`src/rtl/vga_csel_debounce_pkg.sv`:
```
`default_nettype none
// ============================================================================
//  Module   : vga_csel_debounce_pkg
//  Purpose  : Shared constants and types for the VGA colour-select front end:
//             dot-clock rate, sync polarities, default debounce length and
//             the colour-select vector type.
//  Ports    : none (package)
//  Revision : 1.0 - initial release
// ============================================================================
package vga_csel_debounce_pkg;

    // Dot clock of the VGA pipeline; all timing constants derive from it.
    localparam int unsigned C_DOTCLK_HZ = 25_000_000;

    // Sync polarities as driven by the encoder (0 = active-low).
    localparam bit C_VGA_HSYNC_POL = 1'b0;
    localparam bit C_VGA_VSYNC_POL = 1'b0;

    // 10 ms of stability at the dot clock before a switch change is believed.
    localparam int unsigned C_DEBOUNCE_CYCLES = C_DOTCLK_HZ / 100;
    localparam int unsigned C_DEBOUNCE_CNT_W  = 18;

    localparam int unsigned C_CSEL_W = 8;

    typedef logic [C_CSEL_W-1:0] csel_t;

endpackage : vga_csel_debounce_pkg
`default_nettype wire

```
`src/rtl/vga_csel_debounce_switch_debounce.sv`:
```
`default_nettype none
// ============================================================================
//  Module   : switch_debounce
//  Purpose  : Single-bit debouncer. Q follows D only after D has differed
//             from Q on DEBOUNCE_CYCLES consecutive rising edges; any sample
//             equal to Q restarts the count, so short glitches are rejected.
//  Ports    : CLK  in  dot clock
//             RST  in  synchronous reset, active-high
//             D    in  synchronised raw switch bit
//             Q    out debounced bit (registered)
//  Revision : 1.0 - initial release
// ============================================================================
module switch_debounce #(
    parameter int unsigned DEBOUNCE_CYCLES = 250000,
    parameter int unsigned CNT_W           = 18,
    parameter bit          RST_VAL         = 1'b0
) (
    input  logic CLK,
    input  logic RST,
    input  logic D,
    output logic Q
);

    // Terminal count: the edge that sees this count with D still different
    // is the DEBOUNCE_CYCLES-th consecutive differing sample.
    localparam logic [CNT_W-1:0] C_CNT_MAX = CNT_W'(DEBOUNCE_CYCLES - 1);

    logic [CNT_W-1:0] r_cnt;
    logic             r_q;

    always_ff @(posedge CLK) begin
        if (RST) begin
            r_cnt <= '0;
            r_q   <= RST_VAL;
        end else if (D == r_q) begin
            r_cnt <= '0;
        end else if (r_cnt == C_CNT_MAX) begin
            r_q   <= D;
            r_cnt <= '0;
        end else begin
            r_cnt <= r_cnt + 1'b1;
        end
    end

    assign Q = r_q;

endmodule : switch_debounce
`default_nettype wire

```
`src/rtl/vga_csel_debounce.sv`:
```
`default_nettype none
// ============================================================================
//  Module   : vga_csel_debounce
//  Purpose  : Debounces the 8 synchronised colour-select switches and applies
//             the debounced value to CSEL only at the start of vertical sync,
//             so a colour change never tears mid-frame.
//  Ports    : CLK       in   25 MHz dot clock
//             RST       in   synchronous reset, active-high
//             SW[7:0]   in   switch bits, already synchronised to CLK
//             VSYNC     in   vertical sync, active level = VSYNC_POL
//             CSEL[7:0] out  frame-aligned debounced colour select
//             CSEL_UPD  out  one-cycle pulse when CSEL changes value
//             PENDING   out  debounced value differs from CSEL
//  Revision : 1.0 - initial release
// ============================================================================
module vga_csel_debounce
    import vga_csel_debounce_pkg::*;
#(
    parameter int unsigned DEBOUNCE_CYCLES = C_DEBOUNCE_CYCLES,
    parameter int unsigned CNT_W           = C_DEBOUNCE_CNT_W,
    parameter logic [7:0]  RESET_CSEL      = 8'h00,
    parameter bit          VSYNC_POL       = C_VGA_VSYNC_POL
) (
    input  logic       CLK,
    input  logic       RST,
    input  logic [7:0] SW,
    input  logic       VSYNC,
    output logic [7:0] CSEL,
    output logic       CSEL_UPD,
    output logic       PENDING
);

    csel_t w_stable;
    csel_t r_csel;
    logic  r_csel_upd;
    logic  r_pending;
    logic  r_vs_q;
    logic  w_vs_start;

    for (genvar gi = 0; gi < 8; gi++) begin : g_bit
        switch_debounce #(
            .DEBOUNCE_CYCLES (DEBOUNCE_CYCLES),
            .CNT_W           (CNT_W),
            .RST_VAL         (RESET_CSEL[gi])
        ) u_switch_debounce (
            .CLK (CLK),
            .RST (RST),
            .D   (SW[gi]),
            .Q   (w_stable[gi])
        );
    end

    // Leading edge of the active VSYNC level. The history register resets to
    // the inactive level so a VSYNC already active at reset release still
    // counts as a genuine frame start rather than being missed.
    assign w_vs_start = (r_vs_q == ~VSYNC_POL) && (VSYNC == VSYNC_POL);

    always_ff @(posedge CLK) begin
        if (RST) begin
            r_vs_q     <= ~VSYNC_POL;
            r_csel     <= RESET_CSEL;
            r_csel_upd <= 1'b0;
            r_pending  <= 1'b0;
        end else begin
            r_vs_q <= VSYNC;
            // w_stable here is the pre-edge value: a debounced change landing
            // on the same edge as the frame start waits one more frame.
            if (w_vs_start) begin
                r_csel     <= w_stable;
                r_csel_upd <= (w_stable != r_csel);
            end else begin
                r_csel_upd <= 1'b0;
            end
            r_pending <= (w_stable != r_csel);
        end
    end

    assign CSEL     = r_csel;
    assign CSEL_UPD = r_csel_upd;
    assign PENDING  = r_pending;

endmodule : vga_csel_debounce
`default_nettype wire
```
`config.mk`:
```
export PLATFORM = asap7
export DESIGN_NAME = vga_csel_debounce
export DESIGN_NICKNAME = d
export VERILOG_FILES = /design/src/rtl/vga_csel_debounce_pkg.sv /design/src/rtl/vga_csel_debounce_switch_debounce.sv /design/src/rtl/vga_csel_debounce.sv
export SDC_FILE = /design/constraint.sdc
export NUM_CORES = 1
export LEC_CHECK = 0
export ABC_AREA = 1
export BUFFER_PORTS_ARGS = -buffer_cell BUFx4_ASAP7_75t_R
export CELL_PAD_IN_SITES_DETAIL_PLACEMENT = 2
export CELL_PAD_IN_SITES_GLOBAL_PLACEMENT = 2
export CORE_MARGIN = 1
export CORE_UTILIZATION = 30
export CORNER = WC
export DETAILED_ROUTE_END_ITERATION = 8
export PLACE_DENSITY_LB_ADDON = 0.15
export RECOVER_POWER = 25
export SLEW_MARGIN = 20
export SYNTH_ARGS = -nofsm -noshare
export SYNTH_HDL_FRONTEND = slang
export SYNTH_SLANG_ARGS = --single-unit
```
`constraint.sdc`:
```
# times in ps, capacitances in fF
create_clock -name CLK -period 450 [get_ports CLK]
set_input_delay 67.5 -clock CLK [delete_from_list [all_inputs] [get_ports CLK]]
set_output_delay 67.5 -clock CLK [all_outputs]
set_load 3 [all_outputs]
```
# Word level (Yosys, flattened, before mapping)
# Cells that the tools add are included.
# Widths: inputs -> output; s select.
[classes]
n_addsub = 8
eq_ne = 17
bitwise_logic = 10
n_reduce_logical = 18
[op_table]
columns = ["cell", "n"]
rows = [
  ["$add 18x1->18 const B", 8],
  ["$eq 18x18->1 const B", 8],
  ["$reduce_or 3->1", 8],
  ["$reduce_and 2->1", 8],
  ["$not 1->1", 10],
  ["$eq 1x1->1", 8],
  ["$ne 8x8->1", 1],
  ["$reduce_or 2->1", 1],
  ["$logic_and 1x1->1", 1],
]
[word_totals]
reg_bits = 163
input_bits = 11
out_inout_bits = 10
word_cells = 73

# Depth between registers and ports, before layout
# Gate-level depths: netlist of the first run.
[depth]
word_depth = 4
ltp_mapped = 9

# Modules after synthesis
# From an unflattened synthesis of the first run, not the netlist that was laid out.
[hier_totals]
hier_cells = 1100
area_unflattened_um2 = 150.641
[by_module_without_submodules]
columns = ["module", "n_inst", "cells_each", "area_per_inst_um2"]
rows = [
  ["switch_debounce", 8, 129, 17.686],
  ["vga_csel_debounce", 1, 68, 9.156],
]

# Worst setup path after synthesis of the first run
# OpenSTA, ideal clock, no wires.
[synth_path]
path_type = "reg2reg"
startpoint = "reg g_bit[2].u_switch_debounce.r_cnt[12]"
endpoint = "reg g_bit[2].u_switch_debounce.r_cnt[13]"
setup_time_ps = 30.0
arrival_ps = 342.7
t_required_ps = 420.0
path_slack_ps = 77.3
path_stages_with_launch = 9
period_less_slack_ps = 372.7
path_cell_list = "DFFHQNx1 > INVx3 > NAND2x1 > NOR2x1 > AND2x2 > NAND2x1 > OAI21x1 > BUFx12f > AOI21x1"
[synth_between]
elab_chain_cells = 2
word_cells_on_any_way = 3
classes_between = "add/sub (1); eq/ne (1); reduce/logical (1)"
[synth_lines]
columns = ["item", "line", "rtl"]
rows = [
  ["start: declaration", "vga_csel_debounce_switch_debounce.sv:28", "logic [CNT_W-1:0] r_cnt;"],
  ["start signal: assignment", "vga_csel_debounce_switch_debounce.sv:41", "r_cnt <= r_cnt + 1'b1;"],
  ["branches (longest 2 deep; another with $add 18x1->18)", "n/a", ""],
]
# Parallel ways; which one is timed is not known.
# A chain may end at the register's enable or synchronous reset.

# Worst setup path after layout of the first run
[layout_path]
startpoint = "reg g_bit[6].u_switch_debounce.r_cnt[8]"
endpoint = "reg g_bit[6].u_switch_debounce.r_cnt[10]"
[layout_between]
elab_chain_cells = 2
word_cells_on_any_way = 3
classes_between = "add/sub (1); eq/ne (1); reduce/logical (1)"
[layout_lines]
columns = ["item", "line"]
rows = [
  ["start: declaration", "vga_csel_debounce_switch_debounce.sv:28"],
  ["start signal: assignment", "vga_csel_debounce_switch_debounce.sv:41"],
  ["branches (longest 2 deep; another with $add 18x1->18)", "n/a"],
]
# Parallel ways; which one is timed is not known.

==> impl_results.md, run 1 <==
- MaxCap Viol Count: 0
- Remaining antenna violation count after routing: 0
- Seq/Total Area, Yosys: 0.340
- Leak Pwr: roughly 1.8 µW
- Final Total Pwr: 784 µW
- PostCTS Resize Cnt: 0
- Most frequent cells in the layout: NOR2x1 (220), DFFHQNx1 (163), INVx1 (160)
- Ports: 21
- Reg2Reg Setup Slack: 54 ps
- Detailed Routing Iterations Pass 1: 4
- # DRC: 0
- Number of global-route vias before repair: 8210
- Hold Fails Final Rpt: 0
- Vias: around 8000
- Tcrit/Tclk final: 0.881
- Vias/cell: 6.00
- Worst slew pin tran: 113 ps
- TNS Setup: 0 ps
- Reg clk slew, reported paths: 18 ps
- CP max-delay cell: DFFHQNx1
- Register bit total from synthesis: 163
- GP Congestion: 0.518
- Crit path cell chain: INVx1 > NOR2x1 > NAND2x1 > NOR2x1 > NAND2x1 > OAI21x1 > BUFx5 > AOI21x1
- Clock root cell: BUFx8
- Unrepaired setup endpoints after global routing: false
- M3 wire len: 1100 µm
- CTS tree: built
- GR Overflow Total: 0
- Reg2reg start: g_bit[6].u_switch_debounce.r_cnt[8]
- Number of synthesis warnings: 1
- Most area-hungry cell type in the Yosys netlist: DFFHQNx1
- Non-filler cells, final: 1309
- Synth top area share: 0.340
- Arr. time, crit path: between 400 and 500 ps
- Post-layout nets: between 1000 and 1500
- Post-synth top flop: DFFHQNx1
- Post-synth cell types: 28
- Final non-filler cell area: around 150 µm²
- Worst r2r dst: g_bit[6].u_switch_debounce.r_cnt[10]
- Status: finished, final reports clean
- Initial Utilization: 0.304
- Synthesized area per cell: 0.127 µm²
- P per Cell Area: 5140 nW/µm²
- Crit path max fanout: 14
- Placed Area: 145 µm²
- Area contributors post-synth: DFFHQNx1 (34%), NOR2x1 (14%), NAND2x1 (7.3%)
- Share of cells above drive strength 1: 0.229
- First-pass GRT wire length: ~3900 µm
- Placed cell count: 1276
- Crit path to: g_bit[6].u_switch_debounce.r_cnt[10]
- Syn Inst Count: 1103
- Post-synth ARST share: 0
- Largest net degree at the start of global routing: 17
- Die area: 556 µm²
- CTS H-Tree Depth: 4
- Setup slack after layout: ~54 ps
- Antenna diode count: 0
- GRT Total Usage: 0.0542
- Worst-skew pair later-pin latency: roughly 120 ps
- IR drop worst, VDD: 3.11 mV
- Max-slew headroom: 0.648
- Initial DRC Count: 81
- Type of origin of the critical path: register
- CTS Buf Count: 17
- Post-Place Worst Slack: 56.1 ps
- Setup crit end kind: register
- Die height: 23.6 µm
- Commonest non-fill, non-tap cell in the layout: NOR2x1
- Max-slew violation count: 0
- Critical Path Source: g_bit[6].u_switch_debounce.r_cnt[8]
- CTS Buffer Depth: 2
- Post-synthesis to final-layout area growth: 9.06%
- M4 routed WL: 58 µm
- Clk_skew: 10.1 ps
- WL/cell: 1.76 µm
- Num rows: 79
- CP Data Required Time: 539 ps
- Fmax: 2520 MHz
- Core Area: 460 µm²
- M2 WL: approximately 1100 µm
- Final wirelength: 2300 µm
- Tmin final: ~400 ps
- Setup-failing EPs final: 0
- Hold Crit Class: input port to register
- Crit path kind: register to register
- R2R cell count: 8
- Post-Syn Area: around 140 µm²
- DP HPWL: between 1500 and 2000 µm
- CP peak stage delay: 98 ps
- Syn_nets: 1114
- Die width: 23.6 µm
- I/O Buffers: 20
- # clock sinks: 163
[logic make-up (layout without fill, tap and decap cells)]
kind of cell,after synthesis,after routing,share of synthesized area
and+or+nand+nor,527,527,0.378
DFF,163,163,0.340
AOI/OAI and AO/OA,139,139,0.114
xor gates and xnor gates,80,80,0.0918
buffers and inverters,194,242,0.0771
[repair_timing]
action / in CTS / in global routing
hold endpoints to repair: 3 / 1
hold buffers: 3 / 1
setup buffers: 0 / 0
[routing by layer]
metal / share of wire / vias to the layer above / track usage
M5: 0.022 / 0 / 0.0180
M1: - / 3456 / -
M2: 0.47 / 4254 / 0.125
M4: 0.025 / 38 / 0.0171
M7: 0 / - / 0
M3: 0.48 / 100 / 0.106
M6: 0 / 0 / 0
[registers in the layout, indices dropped and copies added (netlist names)]
name,cells
CSEL_UPD,1
g_bit.u_switch_debounce.Q,8
CSEL,8
r_vs_q,1
PENDING,1
g_bit.u_switch_debounce.r_cnt,144
[synthesized netlist by cell type (9+ instances only)]
| library cell | count |
|---|---|
| OAI21x1 | 56 |
| DFFHQNx1 | 163 |
| NOR2x1 | 220 |
| BUFx6f | 10 |
| BUFx2 | 12 |
| INVx1 | 159 |
| NOR3x1 | 20 |
| NAND3x1 | 44 |
| AO21x1 | 15 |
| NAND2x1 | 117 |
| OA21x2 | 9 |
| NAND2x2 | 12 |
| XNOR2x2 | 38 |
| AND3x1 | 35 |
| AND2x2 | 44 |
| AOI21x1 | 49 |
| NOR2x2 | 23 |
| XOR2x2 | 42 |
[metrics by stage]
step / hold WS, ps / utilization
after floorplan: 80.1 / -
after global placement: 94.4 / 0.315
after detailed placement: 94.1 / 0.315
after CTS: 0.128 / 0.332
after global routing: 0.714 / 0.332
final: 6.71 / 0.332
[worst max-delay path: cells and delay by family (launching register included)]
| family | cells | cell delay (ps) |
|---|---|---|
| DFF | 1 | 98 |
| buffers and inverters | 2 | 111 |
| and+or+nand+nor | 4 | 105 |
| AOI/OAI and AO/OA | 2 | 51 |
[layout make-up]
class / instances / area (µm²)
inverters: 167 / 7.46
repair buffers: 46 / 4.10
fillers: 2551 / 307
flip-flops and latches: 163 / 47.5
well taps: 158 / 4.61
multi-input cells: 746 / 81.5
clock buffers: 29 / 7.28
[report_power, final]
group,internal [µW],total (µW),switching [µW]
Combinational,13.7,33.5,18.6
Sequential,343,347,3.23
Clock,265,404,139
Total,622,784,161
[worst min-delay path by stage]
stage                                    to  slack (ps)   start  cells after the start
5_1_grt        g_bit[3].u_switch_debounce.Q         0.7   SW[3]                      3
3_3_place_gp                       CSEL_UPD          94  r_vs_q                      2
3_5_place_dp                       CSEL_UPD          94  r_vs_q                      2
4_1_cts        g_bit[1].u_switch_debounce.Q         0.1   SW[1]                      3
6_report       g_bit[4].u_switch_debounce.Q           7   SW[4]                      3
2_1_floorplan  g_bit[3].u_switch_debounce.Q          80   SW[3]                      2
(Power assumes the default switching activity.)
==> inputs of run 2 (changes only) <==
CTS_BUF_LIST = BUFx4_ASAP7_75t_R   (was unset)
MAX_ROUTING_LAYER = M5   (was unset)
==> run 2 against run 1 <==
  * Count of clock-buffer cells in the layout down 7
  * Flip-flop and latch count unchanged
  * Sequential share of layout area up 0.85 points
  * Sequential power down 1%
  * First-iteration DRC count down 3.7%
  * Worst hold slack better by 13 ps
  * Global-route usage up 1.7 points
  * Fmax down 4.2%
  * Critical path type unchanged
==> impl_results.md, run 2 (synthesis results as in run 1) <==
- Status: finished, final reports clean
- Clock root cell: BUFx4
- Post-synthesis to final-layout area growth: 6.15%
- First-pass GRT wire length: around 4000 µm
- Leak Pwr: 1.66 µW
- Vias/cell: just under 6
- Post-layout nets: 1160
- CTS Buf Count: 17
- Hold Fails Final Rpt: 0
- # DRC: 0
- Combinational Power Share: 0.061
- Worst-skew pair later-pin latency: 124 ps
- Clk_skew: 9.48 ps
- Ports: 21
- Reg2Reg Setup Slack: 36 ps
- P_int: 426 µW
- Reg2reg start: g_bit[1].u_switch_debounce.r_cnt[0]
- M3 wire len: 1100 µm
- Switching share of total power: 0.245
- MaxCap Viol Count: 0
- Max-slew headroom: 0.645
- NetSw: 138 µW
- Unrepaired setup endpoints after global routing: false
- Die width: between 20 and 25 µm
- I/O Buffers: 20
- Post-Place Worst Slack: about 54 ps
- Vias: 7778
- Fmax: 2420 MHz
- R2R cell count: 6
- Share of cells above drive strength 1: 0.234
- IR drop worst, VDD: 1.90 mV
- Worst slew pin tran: 114 ps
- TNS Setup: 0 ps
- WL/cell: around 1.7 µm
- Most frequent cells in the layout: NOR2x1 (221), DFFHQNx1 (163), INVx1 (160)
- Max-slew violation count: 0
- CTS H-Tree Depth: 4
- GP Congestion: 0.554
- Arr. time, crit path: ~520 ps
- Hold Crit Class: input port to register
- # clock sinks: 163
- Setup crit end kind: register
- Die area: 556 µm²
- CTS tree: built
- Tcrit/Tclk final: 0.919
- Tmin final: 414 ps
- Type of origin of the critical path: register
- Max FFs per register: 144
- Number of global-route vias before repair: roughly 8200
- DP HPWL: 1760 µm
- Register name with the most flops: g_bit.u_switch_debounce.r_cnt
- Cells on Worst Hold Path: 4
- Setup-failing EPs final: 0
- M4 routed WL: 64 µm
- GRT Total Usage: 0.0709
- Initial Utilization: 0.304
- CP Data Required Time: 556 ps
- GR Overflow Total: 0
- Num rows: 79
- PostCTS Resize Cnt: 0
- Die height: 23.6 µm
- Remaining antenna violation count after routing: 0
- Antenna diode count: 0
- Reg clk slew, reported paths: 38 ps
- P per Cell Area: 3810 nW/µm²
- Detailed Routing Iterations Pass 1: 3
- Core Area: 460 µm²
- Worst r2r dst: g_bit[1].u_switch_debounce.r_cnt[9]
- Crit path max fanout: 7
- Largest net degree at the start of global routing: 17
- Sequential share of power: 0.605
- Hold Path Sink: g_bit[5].u_switch_debounce.Q
- Final wirelength: approximately 2300 µm
- M2 WL: 1090 µm
- Initial DRC Count: 78
- Commonest non-fill, non-tap cell in the layout: NOR2x1
- Crit path kind: register to register
- Clock network power share: 0.334
- Worst Hold Launch: SW[5]
- Setup slack after layout: 36.3 ps
- CTS Buffer Depth: 2
-- run 2: cell types whose count changed in the layout (fill, tap and decap cells not counted), sizes merged --
cell  before  now
BUF       75   76
INV      167  175
-- run 2: cell type report --
class                           count  area [µm²]
Timing Repair Buffer               54        4.68
Fill cell                        2561         311
Clock buffer                       22        2.25
Tap cell                          158        4.61
Sequential cell                   163        47.5
Clock inverter                      8       0.496
Inverter                          167        7.46
Multi-Input combinational cell    746        81.4
-- run 2: worst max path at each step --
stage / startpoint / endpoint / slack, ps / cells after the start
2_1_floorplan: g_bit[2].u_switch_debounce.r_cnt[12] / g_bit[2].u_switch_debounce.r_cnt[13] / 77 / 8
3_3_place_gp: g_bit[2].u_switch_debounce.r_cnt[0] / g_bit[2].u_switch_debounce.r_cnt[12] / 59 / 6
3_5_place_dp: g_bit[1].u_switch_debounce.r_cnt[0] / g_bit[1].u_switch_debounce.r_cnt[9] / 54 / 6
4_1_cts: g_bit[0].u_switch_debounce.r_cnt[0] / g_bit[0].u_switch_debounce.r_cnt[14] / 50 / 7
5_1_grt: g_bit[7].u_switch_debounce.r_cnt[0] / g_bit[7].u_switch_debounce.r_cnt[14] / 21 / 7
6_report: g_bit[1].u_switch_debounce.r_cnt[0] / g_bit[1].u_switch_debounce.r_cnt[9] / 36 / 6
-- run 2: repair_timing --
item,CTS,global route
setup buffers,0,0
hold buffers,10,2
endpoints found under the hold margin,9,3
-- run 2: worst max-delay path: stages, from the launching register on --
cell and delay [ps]:
DFFHQNx1 94, NOR2x1 57, NAND2x1 62, NOR2x2 53
NAND2x1 51, XNOR2x2 65, NOR2x1 15
-- run 2: layer usage --
metal,track usage,vias to the layer above,share of wire
M1,-,3473,-
M2,0.125,4197,0.47
M3,0.105,69,0.48
M4,0.0195,39,0.028
M5,0.0171,0,0.021
M6,-,0,0
M7,-,-,0
-- run 2: per-stage QoR --
stage	utilization	hold slack [ps]	cell area (µm²)	std cells	total power, µW
6_report	0.323	20.1	148	1318	566
3_5_place_dp	0.315	93.8	145	1276	391
3_3_place_gp	0.315	94.4	145	1276	390
2_1_floorplan	-	80.1	140	1103	384
4_1_cts	0.323	2.61	148	1316	577
5_1_grt	0.323	0.0974	148	1318	590
-- run 2: power groups by stage --
stage	Clock [µW]	Sequential (µW)	Combinational [µW]
CTS	199	342	35.1
finish	189	343	34.4
global placement	0	357	33.8
detailed placement	0	357	33.8
floorplan	0	356	27.8
global route	211	342	36.6
==> inputs of run 3 (changes only) <==
GPL_TIMING_DRIVEN = 0   (was unset)
SETUP_SLACK_MARGIN = 15.0   (was unset)
==> run 3 against run 2 <==
  * Critical endpoint is now g_bit[3].u_switch_debounce.r_cnt[2]
  * Combinational power grew 9.3%
  * Wire length grew 1.1%
  * Global-route usage is essentially flat
  * Sequential share of layout area shrank 0.37 points
  * Worst setup slack gained 1.2 ps
  * Clock power is essentially flat
  * Count of clock-buffer cells in the layout shrank 3
  * Register-to-register slack is essentially flat
  * Flip-flop and latch count is the same
  * Via count grew 1.3%
  * Cell area grew 1.2%
==> impl_results.md, run 3 (synthesis results as in run 1) <==
- Status: finished, final reports clean
- Vias/cell: around 5.9
- Arr. time, crit path: 513 ps
- Hold Crit Class: input port to register
- Ports: 21
- Max FFs per register: 144
- MaxCap Viol Count: 0
- Commonest non-fill, non-tap cell in the layout: NOR2x1
- Worst slew pin tran: about 160 ps
- Reg clk slew, reported paths: 41 ps
- CP Data Required Time: 550 ps
- Post-CTS Setup Inserts: 0
- Vias: 7883
- Type of origin of the critical path: register
- Clock root cell: BUFx4
- # clock sinks: 163
- Crit path cell chain: NOR2x2 > AND2x2 > NAND3x1 > OAI21x1 > BUFx6f > AOI21x1
- Initial DRC Count: 108
- Multi-input logic area: 81.5 µm²
- Crit path kind: register to register
- CTS Buf Count: 17
- Reg2Reg Setup Slack: 37 ps
- Final Total Pwr: 570 µW
- Final wirelength: 2320 µm
- Setup crit end kind: register
- Register area: 47.5 µm²
- GP Congestion: between 0.5 and 0.6
- Largest net degree at the start of global routing: 17
- CP peak stage delay: 112 ps
- IR drop worst, VDD: ~1.8 mV
- I/O Buffers: 19
- Fill count: 2598
- Bufs and invs on worst path: 1
- Remaining antenna violation count after routing: 0
- Die height: roughly 24 µm
- Post-layout nets: approximately 1200
- Die width: 23.6 µm
- Antenna diode count: 0
- Setup-failing EPs final: 0
- Initial Utilization: 0.304
- # DRC: 0
- Max-slew violation count: 0
- DP HPWL: roughly 1800 µm
- Hold Fails Final Rpt: 0
- First-pass GRT wire length: roughly 4000 µm
- Post-synthesis to final-layout area growth: 7.40%
- CTS H-Tree Depth: 4
- Detailed Routing Iterations Pass 1: 4
- Share of cells above drive strength 1: 0.243
- Unrepaired setup endpoints after global routing: false
- Tcrit/Tclk final: 0.917
- Most frequent cells in the layout: NOR2x1 (220), DFFHQNx1 (163), INVx1 (159)
- Crit path max fanout: 10
- P per Cell Area: about 3800 nW/µm²
- GR Overflow Total: 0
- GRT Total Usage: 0.0714
- Register name with the most flops: g_bit.u_switch_debounce.r_cnt
- Fmax: 2420 MHz
- CTS tree: built
- Max-slew headroom: 0.503
- WL/cell: about 1.7 µm
- Number of global-route vias before repair: 8234
- Die area: about 560 µm²
- Clk_skew: roughly 9 ps
- CTS Buffer Depth: 2
- Num rows: 79
- Largest delay share family, worst path: simple AND/OR/NAND/NOR gates
- Core Area: 460 µm²
- CP max-delay cell: DFFHQNx1
- TNS Setup: 0 ps
- Worst-skew pair later-pin latency: 124 ps
- Leak Pwr: 1.70 µW
- Tmin final: 413 ps
==> run 3: area by class of cell <==
class                      instances  area share
timing repair buffer              36      0.0212
multi-input combinational        746       0.542
tap                              158      0.0307
clock inverter                    13     0.00582
clock buffer                      19      0.0129
sequential                       163       0.316
inverter                         167      0.0498
buffer                            27      0.0207
==> run 3: per-stage QoR <==
stage / util / cell area, µm² / cells / hold slack [ps] / setup slack, ps
2_1_floorplan: - / 140 / 1103 / 80.1 / 77.3
3_3_place_gp: 0.319 / 146 / 1280 / 94.5 / 42.9
3_5_place_dp: 0.319 / 146 / 1280 / 94.5 / 40.4
4_1_cts: 0.326 / 150 / 1323 / 1.52 / 31.7
5_1_grt: 0.327 / 150 / 1329 / 0.730 / 15.1
6_report: 0.327 / 150 / 1329 / 18.3 / 37.4
==> run 3: power breakdown <==
| part | switching, µW | total, µW | internal, µW |
|---|---|---|---|
| logic | 19.5 | 37.6 | 16.8 |
| clock network | 123 | 190 | 66.9 |
| registers | 3.30 | 342 | 339 |
| total | 146 | 570 | 422 |
==> run 3: layer usage <==
metal	track usage	share of wire	wire length (µm)
M3	0.107	0.48	1110
M7	-	0	0
M5	0.0144	0.019	44
M2	0.125	0.47	1090
M6	-	0	0
M4	0.0216	0.032	75
==> run 3: worst paths after layout <==
path,startpoint,end,cells past startpoint
max,g_bit[3].u_switch_debounce.r_cnt[0],g_bit[3].u_switch_debounce.r_cnt[2],6
min,SW[6],g_bit[6].u_switch_debounce.Q,4
max reg2reg,g_bit[3].u_switch_debounce.r_cnt[0],g_bit[3].u_switch_debounce.r_cnt[2],6
min reg2reg,r_vs_q,CSEL_UPD,2
==> run 3: worst min-delay path: stages <==
cell and delay (ps):
BUFx2 23, BUFx4 41, NOR2x1 19, NOR2x1 16
==> run 3: what timing repair did <==
item	4_1_cts	5_1_grt
resized for setup	0	0
hold endpoints to repair	18	8
hold buffers	11	6
